File: src/rtl/tl_rx_vc_ordering_arbiter_if.sv
// Read side of the RX VC sequence/header/data FIFOs, the TLP output stream toward
// the AXI bridge and the flow-control credit-return strobe, as seen by the arbiter.
interface tl_rx_vc_ordering_arbiter_if #(
   parameter int HDR_WIDTH  = 128,
   parameter int DATA_WIDTH = 256
);
   logic                  i_seq_empty;
   logic                  i_seq_type;
   logic                  o_seq_r_inc;

   logic                  i_p_hdr_empty;
   logic                  i_np_hdr_empty;
   logic [HDR_WIDTH-1:0]  i_p_hdr;
   logic [HDR_WIDTH-1:0]  i_np_hdr;
   logic                  o_p_hdr_r_inc;
   logic                  o_np_hdr_r_inc;

   logic                  i_p_data_empty;
   logic                  i_np_data_empty;
   logic [DATA_WIDTH-1:0] i_p_data;
   logic [DATA_WIDTH-1:0] i_np_data;
   logic                  o_p_data_r_inc;
   logic                  o_np_data_r_inc;

   logic                  o_tlp_valid;
   logic                  o_tlp_sop;
   logic                  o_tlp_eop;
   logic                  o_tlp_is_hdr;
   logic                  o_tlp_type;
   logic [DATA_WIDTH-1:0] o_tlp_data;
   logic                  i_tlp_ready;

   logic                  o_cr_valid;
   logic                  o_cr_type;
   logic [10:0]           o_cr_data;

   modport master (
      input  i_seq_empty, i_seq_type,
      output o_seq_r_inc,
      input  i_p_hdr_empty, i_np_hdr_empty, i_p_hdr, i_np_hdr,
      output o_p_hdr_r_inc, o_np_hdr_r_inc,
      input  i_p_data_empty, i_np_data_empty, i_p_data, i_np_data,
      output o_p_data_r_inc, o_np_data_r_inc,
      output o_tlp_valid, o_tlp_sop, o_tlp_eop, o_tlp_is_hdr, o_tlp_type, o_tlp_data,
      input  i_tlp_ready,
      output o_cr_valid, o_cr_type, o_cr_data
   );

   modport slave (
      output i_seq_empty, i_seq_type,
      input  o_seq_r_inc,
      output i_p_hdr_empty, i_np_hdr_empty, i_p_hdr, i_np_hdr,
      input  o_p_hdr_r_inc, o_np_hdr_r_inc,
      output i_p_data_empty, i_np_data_empty, i_p_data, i_np_data,
      input  o_p_data_r_inc, o_np_data_r_inc,
      input  o_tlp_valid, o_tlp_sop, o_tlp_eop, o_tlp_is_hdr, o_tlp_type, o_tlp_data,
      output i_tlp_ready,
      input  o_cr_valid, o_cr_type, o_cr_data
   );
endinterface

File: src/rtl/tl_rx_vc_ordering_arbiter.sv
// Drains the RX VC posted/non-posted FIFOs in strict arrival order, emitting each TLP
// as a header beat plus payload beats and returning flow-control credits on completion.
module tl_rx_vc_ordering_arbiter #(
   parameter int HDR_WIDTH  = 128,
   parameter int DATA_WIDTH = 256
) (
   input  logic                        i_clk,
   input  logic                        i_n_rst,
   tl_rx_vc_ordering_arbiter_if.master bus
);
   localparam int DW_PER_BEAT = DATA_WIDTH / 32;

   typedef enum logic [1:0] {
      ST_IDLE = 2'd0,
      ST_HDR  = 2'd1,
      ST_DATA = 2'd2
   } state_t;

   state_t                state_q, state_d;
   logic [HDR_WIDTH-1:0]  hdr_q, hdr_d;
   logic                  type_q, type_d;
   logic [10:0]           cnt_q, cnt_d;
   logic                  cr_valid_q, cr_valid_d;
   logic                  cr_type_q, cr_type_d;
   logic [10:0]           cr_data_q, cr_data_d;

   logic                  sel_hdr_empty_s;
   logic [HDR_WIDTH-1:0]  sel_hdr_s;
   logic                  sel_data_empty_s;
   logic [DATA_WIDTH-1:0] sel_data_s;
   logic                  has_data_s;
   logic [10:0]           len_dw_s;
   logic                  capture_s;
   logic                  accept_s;

   // A Length field of zero encodes the 1024-DW maximum.
   function automatic logic [10:0] f_len_dw(input logic [9:0] len_field);
      logic [10:0] len;
      if (len_field == 10'd0) begin
         len = 11'd1024;
      end else begin
         len = {1'b0, len_field};
      end
      return len;
   endfunction

   function automatic logic [10:0] f_beats(input logic [10:0] len);
      logic [10:0] sum;
      sum = len + 11'(DW_PER_BEAT - 1);
      return sum / 11'(DW_PER_BEAT);
   endfunction

   function automatic logic [10:0] f_credits(input logic [10:0] len);
      return 11'((len + 11'd3) >> 2);
   endfunction

   // FIFO selection: sequence head picks the header FIFO, the latched type picks data.
   always_comb begin
      sel_hdr_empty_s  = bus.i_seq_type ? bus.i_np_hdr_empty : bus.i_p_hdr_empty;
      sel_hdr_s        = bus.i_seq_type ? bus.i_np_hdr : bus.i_p_hdr;
      sel_data_empty_s = type_q ? bus.i_np_data_empty : bus.i_p_data_empty;
      sel_data_s       = type_q ? bus.i_np_data : bus.i_p_data;
      has_data_s       = hdr_q[30];
      len_dw_s         = f_len_dw(hdr_q[9:0]);
      capture_s        = i_n_rst & ~bus.i_seq_empty & ~sel_hdr_empty_s;
      accept_s         = ~sel_data_empty_s & bus.i_tlp_ready;
   end

   // Next-state, pops and stream outputs.
   always_comb begin
      state_d    = state_q;
      hdr_d      = hdr_q;
      type_d     = type_q;
      cnt_d      = cnt_q;
      cr_valid_d = 1'b0;
      cr_type_d  = 1'b0;
      cr_data_d  = 11'd0;

      bus.o_seq_r_inc     = 1'b0;
      bus.o_p_hdr_r_inc   = 1'b0;
      bus.o_np_hdr_r_inc  = 1'b0;
      bus.o_p_data_r_inc  = 1'b0;
      bus.o_np_data_r_inc = 1'b0;
      bus.o_tlp_valid     = 1'b0;
      bus.o_tlp_sop       = 1'b0;
      bus.o_tlp_eop       = 1'b0;
      bus.o_tlp_is_hdr    = 1'b0;
      bus.o_tlp_type      = 1'b0;
      bus.o_tlp_data      = {DATA_WIDTH{1'b0}};

      case (state_q)
         ST_IDLE: begin
            // The head entry blocks everything behind it until its header exists.
            if (capture_s) begin
               bus.o_seq_r_inc    = 1'b1;
               bus.o_p_hdr_r_inc  = ~bus.i_seq_type;
               bus.o_np_hdr_r_inc = bus.i_seq_type;
               hdr_d              = sel_hdr_s;
               type_d             = bus.i_seq_type;
               state_d            = ST_HDR;
            end else begin
               state_d = ST_IDLE;
            end
         end
         ST_HDR: begin
            bus.o_tlp_valid  = 1'b1;
            bus.o_tlp_sop    = 1'b1;
            bus.o_tlp_is_hdr = 1'b1;
            bus.o_tlp_eop    = ~has_data_s;
            bus.o_tlp_type   = type_q;
            bus.o_tlp_data   = DATA_WIDTH'(hdr_q);
            if (bus.i_tlp_ready) begin
               if (has_data_s) begin
                  cnt_d   = f_beats(len_dw_s);
                  state_d = ST_DATA;
               end else begin
                  cr_valid_d = 1'b1;
                  cr_type_d  = type_q;
                  cr_data_d  = 11'd0;
                  state_d    = ST_IDLE;
               end
            end else begin
               state_d = ST_HDR;
            end
         end
         ST_DATA: begin
            bus.o_tlp_valid     = ~sel_data_empty_s;
            bus.o_tlp_type      = type_q;
            bus.o_tlp_data      = sel_data_s;
            bus.o_tlp_eop       = (cnt_q == 11'd1);
            bus.o_p_data_r_inc  = accept_s & ~type_q;
            bus.o_np_data_r_inc = accept_s & type_q;
            if (accept_s) begin
               cnt_d = cnt_q - 11'd1;
               if (cnt_q == 11'd1) begin
                  cr_valid_d = 1'b1;
                  cr_type_d  = type_q;
                  cr_data_d  = f_credits(len_dw_s);
                  state_d    = ST_IDLE;
               end else begin
                  state_d = ST_DATA;
               end
            end else begin
               state_d = ST_DATA;
            end
         end
         default: begin
            state_d = ST_IDLE;
         end
      endcase
   end

   // State, captured header and credit-return registers.
   always_ff @(posedge i_clk or negedge i_n_rst) begin
      if (!i_n_rst) begin
         state_q    <= ST_IDLE;
         hdr_q      <= {HDR_WIDTH{1'b0}};
         type_q     <= 1'b0;
         cnt_q      <= 11'd0;
         cr_valid_q <= 1'b0;
         cr_type_q  <= 1'b0;
         cr_data_q  <= 11'd0;
      end else begin
         state_q    <= state_d;
         hdr_q      <= hdr_d;
         type_q     <= type_d;
         cnt_q      <= cnt_d;
         cr_valid_q <= cr_valid_d;
         cr_type_q  <= cr_type_d;
         cr_data_q  <= cr_data_d;
      end
   end

   assign bus.o_cr_valid = cr_valid_q;
   assign bus.o_cr_type  = cr_type_q;
   assign bus.o_cr_data  = cr_data_q;
endmodule

File: src/flat_wrapper.sv
// flat-port wrapper written by rule: the top's interface ports become plain ports
module tl_rx_vc_ordering_arbiter_flat 
#(
   parameter int HDR_WIDTH  = 128,
   parameter int DATA_WIDTH = 256
)
  (i_clk, i_n_rst, bus_i_seq_empty, bus_i_seq_type, bus_o_seq_r_inc, bus_i_p_hdr_empty, bus_i_np_hdr_empty, bus_i_p_hdr, bus_i_np_hdr, bus_o_p_hdr_r_inc, bus_o_np_hdr_r_inc, bus_i_p_data_empty, bus_i_np_data_empty, bus_i_p_data, bus_i_np_data, bus_o_p_data_r_inc, bus_o_np_data_r_inc, bus_o_tlp_valid, bus_o_tlp_sop, bus_o_tlp_eop, bus_o_tlp_is_hdr, bus_o_tlp_type, bus_o_tlp_data, bus_i_tlp_ready, bus_o_cr_valid, bus_o_cr_type, bus_o_cr_data);
  tl_rx_vc_ordering_arbiter_if #(.HDR_WIDTH(HDR_WIDTH), .DATA_WIDTH(DATA_WIDTH)) bus_i ();
  input  logic i_clk;
  input  logic i_n_rst;
  input wire logic [$bits(bus_i.i_seq_empty)-1:0] bus_i_seq_empty;
  input wire logic [$bits(bus_i.i_seq_type)-1:0] bus_i_seq_type;
  output wire logic [$bits(bus_i.o_seq_r_inc)-1:0] bus_o_seq_r_inc;
  input wire logic [$bits(bus_i.i_p_hdr_empty)-1:0] bus_i_p_hdr_empty;
  input wire logic [$bits(bus_i.i_np_hdr_empty)-1:0] bus_i_np_hdr_empty;
  input wire logic [$bits(bus_i.i_p_hdr)-1:0] bus_i_p_hdr;
  input wire logic [$bits(bus_i.i_np_hdr)-1:0] bus_i_np_hdr;
  output wire logic [$bits(bus_i.o_p_hdr_r_inc)-1:0] bus_o_p_hdr_r_inc;
  output wire logic [$bits(bus_i.o_np_hdr_r_inc)-1:0] bus_o_np_hdr_r_inc;
  input wire logic [$bits(bus_i.i_p_data_empty)-1:0] bus_i_p_data_empty;
  input wire logic [$bits(bus_i.i_np_data_empty)-1:0] bus_i_np_data_empty;
  input wire logic [$bits(bus_i.i_p_data)-1:0] bus_i_p_data;
  input wire logic [$bits(bus_i.i_np_data)-1:0] bus_i_np_data;
  output wire logic [$bits(bus_i.o_p_data_r_inc)-1:0] bus_o_p_data_r_inc;
  output wire logic [$bits(bus_i.o_np_data_r_inc)-1:0] bus_o_np_data_r_inc;
  output wire logic [$bits(bus_i.o_tlp_valid)-1:0] bus_o_tlp_valid;
  output wire logic [$bits(bus_i.o_tlp_sop)-1:0] bus_o_tlp_sop;
  output wire logic [$bits(bus_i.o_tlp_eop)-1:0] bus_o_tlp_eop;
  output wire logic [$bits(bus_i.o_tlp_is_hdr)-1:0] bus_o_tlp_is_hdr;
  output wire logic [$bits(bus_i.o_tlp_type)-1:0] bus_o_tlp_type;
  output wire logic [$bits(bus_i.o_tlp_data)-1:0] bus_o_tlp_data;
  input wire logic [$bits(bus_i.i_tlp_ready)-1:0] bus_i_tlp_ready;
  output wire logic [$bits(bus_i.o_cr_valid)-1:0] bus_o_cr_valid;
  output wire logic [$bits(bus_i.o_cr_type)-1:0] bus_o_cr_type;
  output wire logic [$bits(bus_i.o_cr_data)-1:0] bus_o_cr_data;
  assign bus_i.i_seq_empty = bus_i_seq_empty;
  assign bus_i.i_seq_type = bus_i_seq_type;
  assign bus_o_seq_r_inc = bus_i.o_seq_r_inc;
  assign bus_i.i_p_hdr_empty = bus_i_p_hdr_empty;
  assign bus_i.i_np_hdr_empty = bus_i_np_hdr_empty;
  assign bus_i.i_p_hdr = bus_i_p_hdr;
  assign bus_i.i_np_hdr = bus_i_np_hdr;
  assign bus_o_p_hdr_r_inc = bus_i.o_p_hdr_r_inc;
  assign bus_o_np_hdr_r_inc = bus_i.o_np_hdr_r_inc;
  assign bus_i.i_p_data_empty = bus_i_p_data_empty;
  assign bus_i.i_np_data_empty = bus_i_np_data_empty;
  assign bus_i.i_p_data = bus_i_p_data;
  assign bus_i.i_np_data = bus_i_np_data;
  assign bus_o_p_data_r_inc = bus_i.o_p_data_r_inc;
  assign bus_o_np_data_r_inc = bus_i.o_np_data_r_inc;
  assign bus_o_tlp_valid = bus_i.o_tlp_valid;
  assign bus_o_tlp_sop = bus_i.o_tlp_sop;
  assign bus_o_tlp_eop = bus_i.o_tlp_eop;
  assign bus_o_tlp_is_hdr = bus_i.o_tlp_is_hdr;
  assign bus_o_tlp_type = bus_i.o_tlp_type;
  assign bus_o_tlp_data = bus_i.o_tlp_data;
  assign bus_i.i_tlp_ready = bus_i_tlp_ready;
  assign bus_o_cr_valid = bus_i.o_cr_valid;
  assign bus_o_cr_type = bus_i.o_cr_type;
  assign bus_o_cr_data = bus_i.o_cr_data;
  tl_rx_vc_ordering_arbiter #(.HDR_WIDTH(HDR_WIDTH), .DATA_WIDTH(DATA_WIDTH)) u_core (.i_clk(i_clk), .i_n_rst(i_n_rst), .bus(bus_i));
endmodule
File: config.mk
export PLATFORM = asap7
export DESIGN_NAME = tl_rx_vc_ordering_arbiter_flat
export DESIGN_NICKNAME = d
export VERILOG_FILES = /design/src/rtl/tl_rx_vc_ordering_arbiter_if.sv /design/src/rtl/tl_rx_vc_ordering_arbiter.sv /design/src/flat_wrapper.sv
export SDC_FILE = /design/constraint.sdc
export NUM_CORES = 1
export LEC_CHECK = 0
export BUFFER_PORTS_ARGS = -buffer_cell BUFx2_ASAP7_75t_R
export CAP_MARGIN = 40
export CORE_AREA = 3 3 32.7 32.9
export CORNER = BC
export DETAILED_ROUTE_END_ITERATION = 7
export DIE_AREA = 0 0 35.7 35.9
export GPL_TIMING_DRIVEN = 0
export MAX_ROUTING_LAYER = M5
export PLACE_DENSITY = 0.61
export SLEW_MARGIN = 15
export SYNTH_ARGS = -nofsm -noshare
export SYNTH_HDL_FRONTEND = slang
export SYNTH_SLANG_ARGS = --single-unit
File: constraint.sdc
# times in ps, capacitances in fF
create_clock -name i_clk -period 170 [get_ports i_clk]
set_input_delay 25.5 -clock i_clk [delete_from_list [all_inputs] [get_ports i_clk]]
set_output_delay 25.5 -clock i_clk [all_outputs]
set_load 5 [all_outputs]
# Word-level counts from Yosys, hierarchy flattened
# Index checks and enable logic that the tools add are counted.
[totals]
ff_bits = 155
inputBits = 777
word_cells = 74
[op_classes]
n_mux = 41
eq_ne = 6
reduce_logical = 6
addsub = 3
bitwise = 11
[op_table]
columns = ["cell", "count"]
rows = [
  ["256-bit case mux with 2 select lines", 1],
  ["256-bit 2-to-1 mux", 1],
  ["128-bit 2-to-1 mux", 1],
  ["11-bit 2-to-1 mux", 6],
  ["11-bit case mux with 2 select lines", 1],
  ["1-bit 2-to-1 mux", 21],
  ["11-bit by 2-bit adder with 11-bit output, second input constant", 1],
  ["11-bit by 3-bit adder with 11-bit output, second input constant", 1],
  ["11-bit by 1-bit == test with 1-bit output, second input constant", 1],
  ["11-bit by 1-bit subtractor with 11-bit output, second input constant", 1],
  ["10-bit logical NOT", 1],
  ["9-bit 2-to-1 mux", 1],
  ["2-bit 2-to-1 mux", 4],
  ["1-bit case mux with 2 select lines", 4],
  ["1-bit NOT", 6],
  ["2-bit case mux with 3 select lines", 1],
  ["1-bit bitwise AND", 5],
  ["2-bit by 1-bit != test with 1-bit output, second input constant", 2],
  ["4-bit AND reduction", 1],
  ["2-bit by 1-bit == test with 1-bit output, second input constant", 1],
  ["2-bit == test, second input constant", 1],
  ["2-bit logical NOT", 1],
  ["2-bit != test, second input constant", 1],
  ["2-bit AND reduction", 1],
  ["2 further kinds", 2],
]

# Longest topological paths before layout
# Gate-level depths: netlist of run 1.
[logic_depth]
word_depth = 6
depth_mapped = 9
depth_no_buf = 6

# Worst setup path after synthesis of run 1
# No wires, ideal clock.
[synth_timing]
path_type = "register -> output"
startpoint = "reg u_core.state_q[0]"
endpoint = "out bus_o_tlp_data[122]"
slack_ps = -30.9
arrival_time_ps = 175.4
stages_incl_launch_ff = 6
t_required_ps = 144.5
path_buffers = 2
path_cell_list = "DFFASRHQNx1 -> INVx1 -> AND2x2 -> BUFx2 -> BUFx2 -> AO22x1"
[synth_between]
elab_chain_len = 2
[synth_rtl]
columns = ["element", "line_no", "text"]
rows = [
  ["start, declared", "tl_rx_vc_ordering_arbiter.sv:19", "state_t state_q, state_d;"],
  ["start signal, assigned", "tl_rx_vc_ordering_arbiter.sv:164", "state_q <= state_d;"],
  ["2-bit == test / 2-bit by 1-bit == test with 1-bit output (equally long branches)", "tl_rx_vc_ordering_arbiter.sv:91", "case (state_q)"],
  ["256-bit case mux with 2 select lines (*)", "tl_rx_vc_ordering_arbiter.sv:91", ""],
  ["end, declared", "flat_wrapper.sv:31", "output wire logic [$bits(bus_i.o_tlp_data)-1:0] bus_o_tlp_data;"],
]
# Mark *: on every way between the ends. The rest lies on a longest branch, timed or not.

# Worst setup path after layout of run 1
[layout_timing]
startpoint = "reg u_core.type_q"
endpoint = "out bus_o_tlp_data[175]"
[layout_between]
elab_chain_len = 2
[layout_rtl]
columns = ["element", "line_no", "text"]
rows = [
  ["start, declared", "tl_rx_vc_ordering_arbiter.sv:21", "logic type_q, type_d;"],
  ["start signal, assigned", "tl_rx_vc_ordering_arbiter.sv:166", "type_q <= type_d;"],
  ["256-bit 2-to-1 mux", "tl_rx_vc_ordering_arbiter.sv:62", "sel_data_s = type_q ? bus.i_np_data : bus.i_p_data;"],
  ["256-bit case mux with 2 select lines", "tl_rx_vc_ordering_arbiter.sv:91", ""],
]
# Every way passes these cells.

==> results.sh, run 1 <==
export IMPL_finalNonFillerCells=3882
export IMPL_cts_tree="done"
export IMPL_hold_viol=1
export IMPL_p_leak_nw=245
export IMPL_hold_slack_ps=-2.66
export IMPL_core_area_um2=872
export IMPL_nets=4373
export IMPL_maxSlewViolCount=0
export IMPL_p_per_area_mw_per_mm2=15100
export IMPL_crit_path_end="bus_o_tlp_data[175]"
export IMPL_start_util_pct=24.1
export IMPL_synth_area_per_cell_um2=0.112
export IMPL_rows=109
export IMPL_detail_route_antenna_nets=0
export IMPL_wirelength_m2_mm=4.72
export IMPL_synth_cells=1879
export IMPL_syn_area_um2=210
export IMPL_synth_most_common_cell="AND2x2"
export IMPL_r2r_end="u_core.cnt_q[9]"
export IMPL_async_reset_ff_share_pct=100
export IMPL_crit_required_ps=145
export IMPL_grt_pass1_vias=23600
export IMPL_skew_ps=12.5
export IMPL_die_h_um=35.9
export IMPL_routedWlPerCell_um=3.81
export IMPL_dp_cells=3359
export IMPL_ys_ff_latch=153
export IMPL_final_fill_count=4536
export IMPL_num_vias=26200
export IMPL_die_area_mm2=0.00128
export IMPL_cp_startpoint="u_core.type_q"
export IMPL_peakVddDrop_mv=10.4
export IMPL_violations="negative hold slack, negative setup slack"
export IMPL_path_class="register to output port"
export IMPL_synth_area_top_cells="DFFASRHQNx1 (28%), AND2x2 (16%), AO21x1 (11%)"
export IMPL_drtIter0Drc=515
export IMPL_period_share_pct=176
export IMPL_grt_ovfl_total=0
export IMPL_register_area_um2=58.0
export IMPL_r2r_slack_ps=-72
export IMPL_m3_length_mm=5.93
export IMPL_synth_ff_type="DFFASRHQNx1"
export IMPL_io_buffers=1052
export IMPL_setup_slack_ps=-129
export IMPL_synth_top_cell_area_share_pct=27.6
export IMPL_vias_per_cell=6.76
export IMPL_cts_buffer_depth=2
export IMPL_ioPinCount=1056
export IMPL_grt_max_degree=56
export IMPL_multi_input_area_um2=129
export IMPL_clk_pin_slew_worst_paths_ps=15
export IMPL_cap_violations=0
export IMPL_endpoint_kind="output port"
export IMPL_drc=0
export IMPL_die_x_um=35.7
export IMPL_dp_hpwl_mm=12.7
export IMPL_synth_top_area_cell="DFFASRHQNx1"
export IMPL_pre_cts_ws_ps=-142
export IMPL_cp_start_kind="register"
export IMPL_arrival_ps=273
export IMPL_postPlaceCellArea_um2=305
export IMPL_drive_above_1_share_pct=67.3
export IMPL_rsz0062_at_grt="true"
export IMPL_cts_root_buffer="BUFx8"
export IMPL_routed_wl_mm=14.8
export IMPL_final_min_clock_period_ps=299
export IMPL_outcome="finished with violations"
export IMPL_fin_area_um2=355
export IMPL_ys_warn_count=1
export IMPL_gp_congestion=0.807
export IMPL_antenna_cells=0
export IMPL_clkSinkCount=153
export IMPL_reg2reg_depth=10
export IMPL_path_max_fanout=10
export IMPL_yosysSeqAreaShare_pct=27.6
export IMPL_yosysUniqueCellTypes=31
export IMPL_setup_viol=419
export IMPL_syn2layout_area_growth_pct=68.9
export IMPL_fin_tns_setup_ps=-38868
export IMPL_grt_pass1_wl_mm=18.9
export IMPL_hp_class="input pin to async pin"
export IMPL_ctsHtreeMaxLevel=4
export IMPL_insertion_delay_ps=68
export IMPL_numCtsBuffers=17
export IMPL_r2r_start="u_core.type_q"
export IMPL_fmax_ghz=3.35
export IMPL_yosys_top_cells_count="AND2x2 (391), INVx1 (278), AO21x1 (270)"
export IMPL_relSlewSlack_pct=39.2
export IMPL_grt_use_total_pct=17.0
export IMPL_wl_m4_mm=2.45
export IMPL_first_pass_iters=4
export IMPL_tightest_slew_ps=195
-- state kept, by name, summed over array words and instances (netlist names) --
name	flops
u_core.bus.o_cr_data	9
u_core.bus.o_cr_type	1
u_core.bus.o_cr_valid	1
u_core.cnt_q	11
u_core.hdr_q	128
u_core.state_q	2
u_core.type_q	1
-- kinds of logic after synthesis --
family	after synthesis	synth area share (%)
AOI/OAI and AO/OA	684	35.1
xor gates and xnor gates	7	0.541
buffers and inverters	452	12.3
DFF	153	27.6
other	2	0.0416
and+or+nand+nor	581	24.4
-- through the flow --
stage / util, % / total power (W)
finish: 40.7 / 0.00536
CTS: 40.4 / 0.00536
floorplan: - / 0.00245
global placement: 34.9 / 0.00331
detailed placement: 35.0 / 0.00330
global route: 40.7 / 0.00552
-- cell type report --
| type | instances | share of cell area (%) |
|---|---|---|
| tie cells | 155 | 1.91 |
| clock inverters | 13 | 0.751 |
| well taps | 273 | 2.24 |
| clock buffers | 19 | 1.58 |
| repair buffers | 1546 | 32.8 |
| inverters | 280 | 3.47 |
| plain buffers | 171 | 4.57 |
| multi-input cells | 1272 | 36.3 |
| flip-flops and latches | 153 | 16.3 |
-- layout by cell type (no fill, tap or decap), types with 18 or more instances in the layout --
cell | Yosys | routed
BUFx6f | 13 | 41
BUFx3 | 7 | 99
OA211x2 | 129 | 129
NAND2x1 | 136 | 135
AOI21x1 | 131 | 131
BUFx16f | 0 | 19
INVx1 | 278 | 277
AND2x2 | 391 | 383
DFFASRHQNx1 | 153 | 153
AO21x1 | 270 | 264
AO22x2 | 0 | 127
TIEHIx1 | 1 | 153
BUFx2 | 151 | 1548
BUFx4f | 1 | 18
-- what timing repair did --
action | CTS | global route
cloned | 3 | 0
setup buffers | 11 | 0
pin swaps | 11 | 0
setup endpoints to repair | 419 | 419
endpoints found under the hold margin | 189 | 19
resized for setup | 203 | 11
hold buffers | 454 | 23
-- how the worst min path moves through the flow --
stage / to / cells past startpoint
after floorplan: u_core.bus.o_cr_data[0] / 0
after global placement: u_core.hdr_q[37] / 1
after detailed placement: u_core.hdr_q[46] / 1
after CTS: u_core.hdr_q[117] / 5
after global routing: u_core.hdr_q[118] / 3
final: u_core.hdr_q[88] / 2
-- report_power, final --
part / switching, W / internal [W]
Combinational: 0.00109 / 0.00124
Sequential: 0.0000585 / 0.00121
Clock: 0.000733 / 0.00102
Total: 0.00188 / 0.00347
-- metal layers --
metal	track usage (%)	up-vias	part of all wire, %
M7	-	-	0
M6	-	0	0
M5	8.16	0	11
M4	8.72	709	17
M3	23.2	2473	40
M2	25.0	13600	32
M1	-	9489	-
-- critical path, cell delays in order (launching register included) --
cell and delay, ps:
DFFASRHQNx1 42, BUFx6f 19, BUFx2 27, BUFx3 28, AND2x2 21, AO21x1 16, AND2x2 14, BUFx2 22
(Power assumes the default switching activity.)
==> inputs of run 2 (changes only) <==
- BUFFER_PORTS_ARGS: -buffer_cell BUFx2_ASAP7_75t_R -> -buffer_cell BUFx4_ASAP7_75t_R
- CORE_AREA: 3 3 32.7 32.9 -> 1 1 35.4 35.6
- DIE_AREA: 0 0 35.7 35.9 -> 0 0 36.4 36.6
- PLACE_DENSITY: 0.61 -> 0.51
==> results.sh, run 2 (synthesis results as in run 1) <==
export IMPL_hp_class="input pin to register"
export IMPL_period_share_pct=177
export IMPL_die_area_mm2=0.00133
export IMPL_slowest_delay_ps=42
export IMPL_m3_length_mm=6.17
export IMPL_first_pass_iters=5
export IMPL_tightest_slew_ps=199
export IMPL_gp_congestion=0.765
export IMPL_clkSinkCount=153
export IMPL_fin_tns_setup_ps=-40597
export IMPL_outcome="finished with violations"
export IMPL_grt_use_total_pct=15.6
export IMPL_multi_input_area_um2=132
export IMPL_insertion_delay_ps=63
export IMPL_cp_common_cell="BUFx12f"
export IMPL_wirelength_m2_mm=5.00
export IMPL_p_leak_nw=306
export IMPL_ctsHtreeMaxLevel=4
export IMPL_drc=0
export IMPL_cts_root_buffer="BUFx8"
export IMPL_peakVddDrop_mv=9.12
export IMPL_path_max_fanout=7
export IMPL_hold_viol=0
export IMPL_grt_pass1_wl_mm=18.1
export IMPL_setup_slack_ps=-130
export IMPL_ioPinCount=1056
export IMPL_num_vias=25600
export IMPL_violations="negative setup slack"
export IMPL_rsz0062_at_grt="true"
export IMPL_maxSlewViolCount=0
export IMPL_rows=127
export IMPL_dp_cells=3404
export IMPL_largest_reg_flops=128
export IMPL_nets=4308
export IMPL_slowest_stage="DFFASRHQNx1"
export IMPL_grt_max_degree=59
export IMPL_antenna_cells=0
export IMPL_numCtsBuffers=17
export IMPL_p_per_area_mw_per_mm2=14600
export IMPL_die_h_um=36.6
export IMPL_finalNonFillerCells=3862
export IMPL_routedWlPerCell_um=3.58
export IMPL_path_class="register to output port"
export IMPL_routed_wl_mm=13.8
export IMPL_syn2layout_area_growth_pct=88.0
export IMPL_drive_above_1_share_pct=67.1
export IMPL_top_layer="M5"
export IMPL_detail_route_antenna_nets=0
export IMPL_die_x_um=36.4
export IMPL_wl_m4_mm=1.53
export IMPL_final_common_cell="BUFx4"
export IMPL_core_area_mm2=0.00118
export IMPL_grt_ovfl_total=0
export IMPL_cp_start_kind="register"
export IMPL_drtIter0Drc=441
export IMPL_endpoint_kind="output port"
export IMPL_cp_cell_sequence="BUFx6f, BUFx12f, BUFx12f, BUFx4f, BUFx12f, AND2x2, AO21x2, AO22x2, BUFx6f"
export IMPL_clk_pin_slew_worst_paths_ps=14
export IMPL_final_min_clock_period_ps=300
export IMPL_vias_per_cell=6.62
export IMPL_dp_hpwl_mm=11.8
export IMPL_start_util_pct=17.8
export IMPL_top_register="u_core.hdr_q"
export IMPL_setup_viol=419
export IMPL_arrival_ps=275
export IMPL_cts_buffer_depth=2
export IMPL_cap_violations=0
export IMPL_fmax_ghz=3.33
export IMPL_register_area_um2=58.0
export IMPL_final_cell_mix="BUFx4 (932), BUFx2 (458), AND2x2 (330)"
export IMPL_cts_tree="done"
export IMPL_skew_ps=5.88
export IMPL_grt_pass1_vias=23800
export IMPL_io_buffers=1052
export IMPL_relSlewSlack_pct=38.0
export IMPL_crit_required_ps=145
export IMPL_final_fill_count=5928
-- run 2: cell types whose count changed in the layout (fill, tap and decap cells not counted), moves of 2 or more --
cell	previous run	this run
BUFx6f	41	158
AO21x2	7	19
BUFx3	99	44
AND2x4	9	62
INVx4	3	0
BUFx4	0	932
BUFx12f	9	40
AND2x2	383	330
AO21x1	264	252
BUFx2	1548	458
INVx3	1	3
-- run 2: area by class of cell --
| cell class | instances | share of cell area (%) |
|---|---|---|
| Inverter | 280 | 3.13 |
| Clock buffer | 20 | 1.46 |
| Clock inverter | 12 | 0.531 |
| Timing Repair Buffer | 1483 | 37.7 |
| Tie cell | 155 | 1.72 |
| Multi-Input combinational cell | 1272 | 33.4 |
| Sequential cell | 153 | 14.7 |
| Buffer | 169 | 4.99 |
| Tap cell | 318 | 2.35 |
-- run 2: worst max-delay path: cells and delay by family (launching register included) --
family | cells | cell delay [ps]
buf+inv | 6 | 93
simple gates | 1 | 16
compound gates | 2 | 40
flops | 1 | 42
-- run 2: routing by layer --
metal / track usage (%) / vias up
M3: 23.3 / 1917
M6: - / 0
M4: 5.43 / 676
M1: - / 9361
M7: - / -
M5: 5.74 / 0
M2: 24.5 / 13600
-- run 2: final timing paths --
check / endpoint / start / slack, ps / cells after the start
setup / recovery: bus_o_tlp_data[67] / u_core.type_q / -130 / 9
hold / removal: u_core.hdr_q[125] / bus_i_p_hdr[125] / 6 / 5
hold reg to reg: u_core.hdr_q[99] / u_core.hdr_q[99] / 39 / 1
min in group asynchronous: u_core.hdr_q[121] / i_n_rst / 6 / 3
setup reg to reg: u_core.cnt_q[9] / u_core.type_q / -75 / 11
max in group asynchronous: u_core.hdr_q[40] / i_n_rst / 102 / 3
-- run 2: repair_timing --
action / in CTS / in global routing
cloned: 10 / 13
resized for setup: 268 / 282
setup endpoints to repair: 426 / 419
endpoints found under the hold margin: 176 / 35
pin swaps: 47 / 62
hold buffers: 376 / 1
setup buffers: 16 / 15
-- run 2: stage by stage --
step | util, % | hold WS (ps) | total power [W] | worst slack, ps | area, um^2
2_1_floorplan | - | 8.60 | 0.00245 | -22.5 | 220
6_report | 33.6 | 5.53 | 0.00578 | -130 | 395
3_5_place_dp | 28.6 | 39.3 | 0.00368 | -138 | 337
3_3_place_gp | 28.6 | 39.0 | 0.00368 | -213 | 336
5_1_grt | 33.6 | 0.0435 | 0.00595 | -146 | 395
4_1_cts | 32.5 | 0.00233 | 0.00573 | -139 | 383
-- run 2: report_power, final --
group	internal (W)	switching [W]
combinational	0.00163	0.00111
clock	0.00103	0.000727
sequential	0.00122	0.0000572
total	0.00388	0.00190
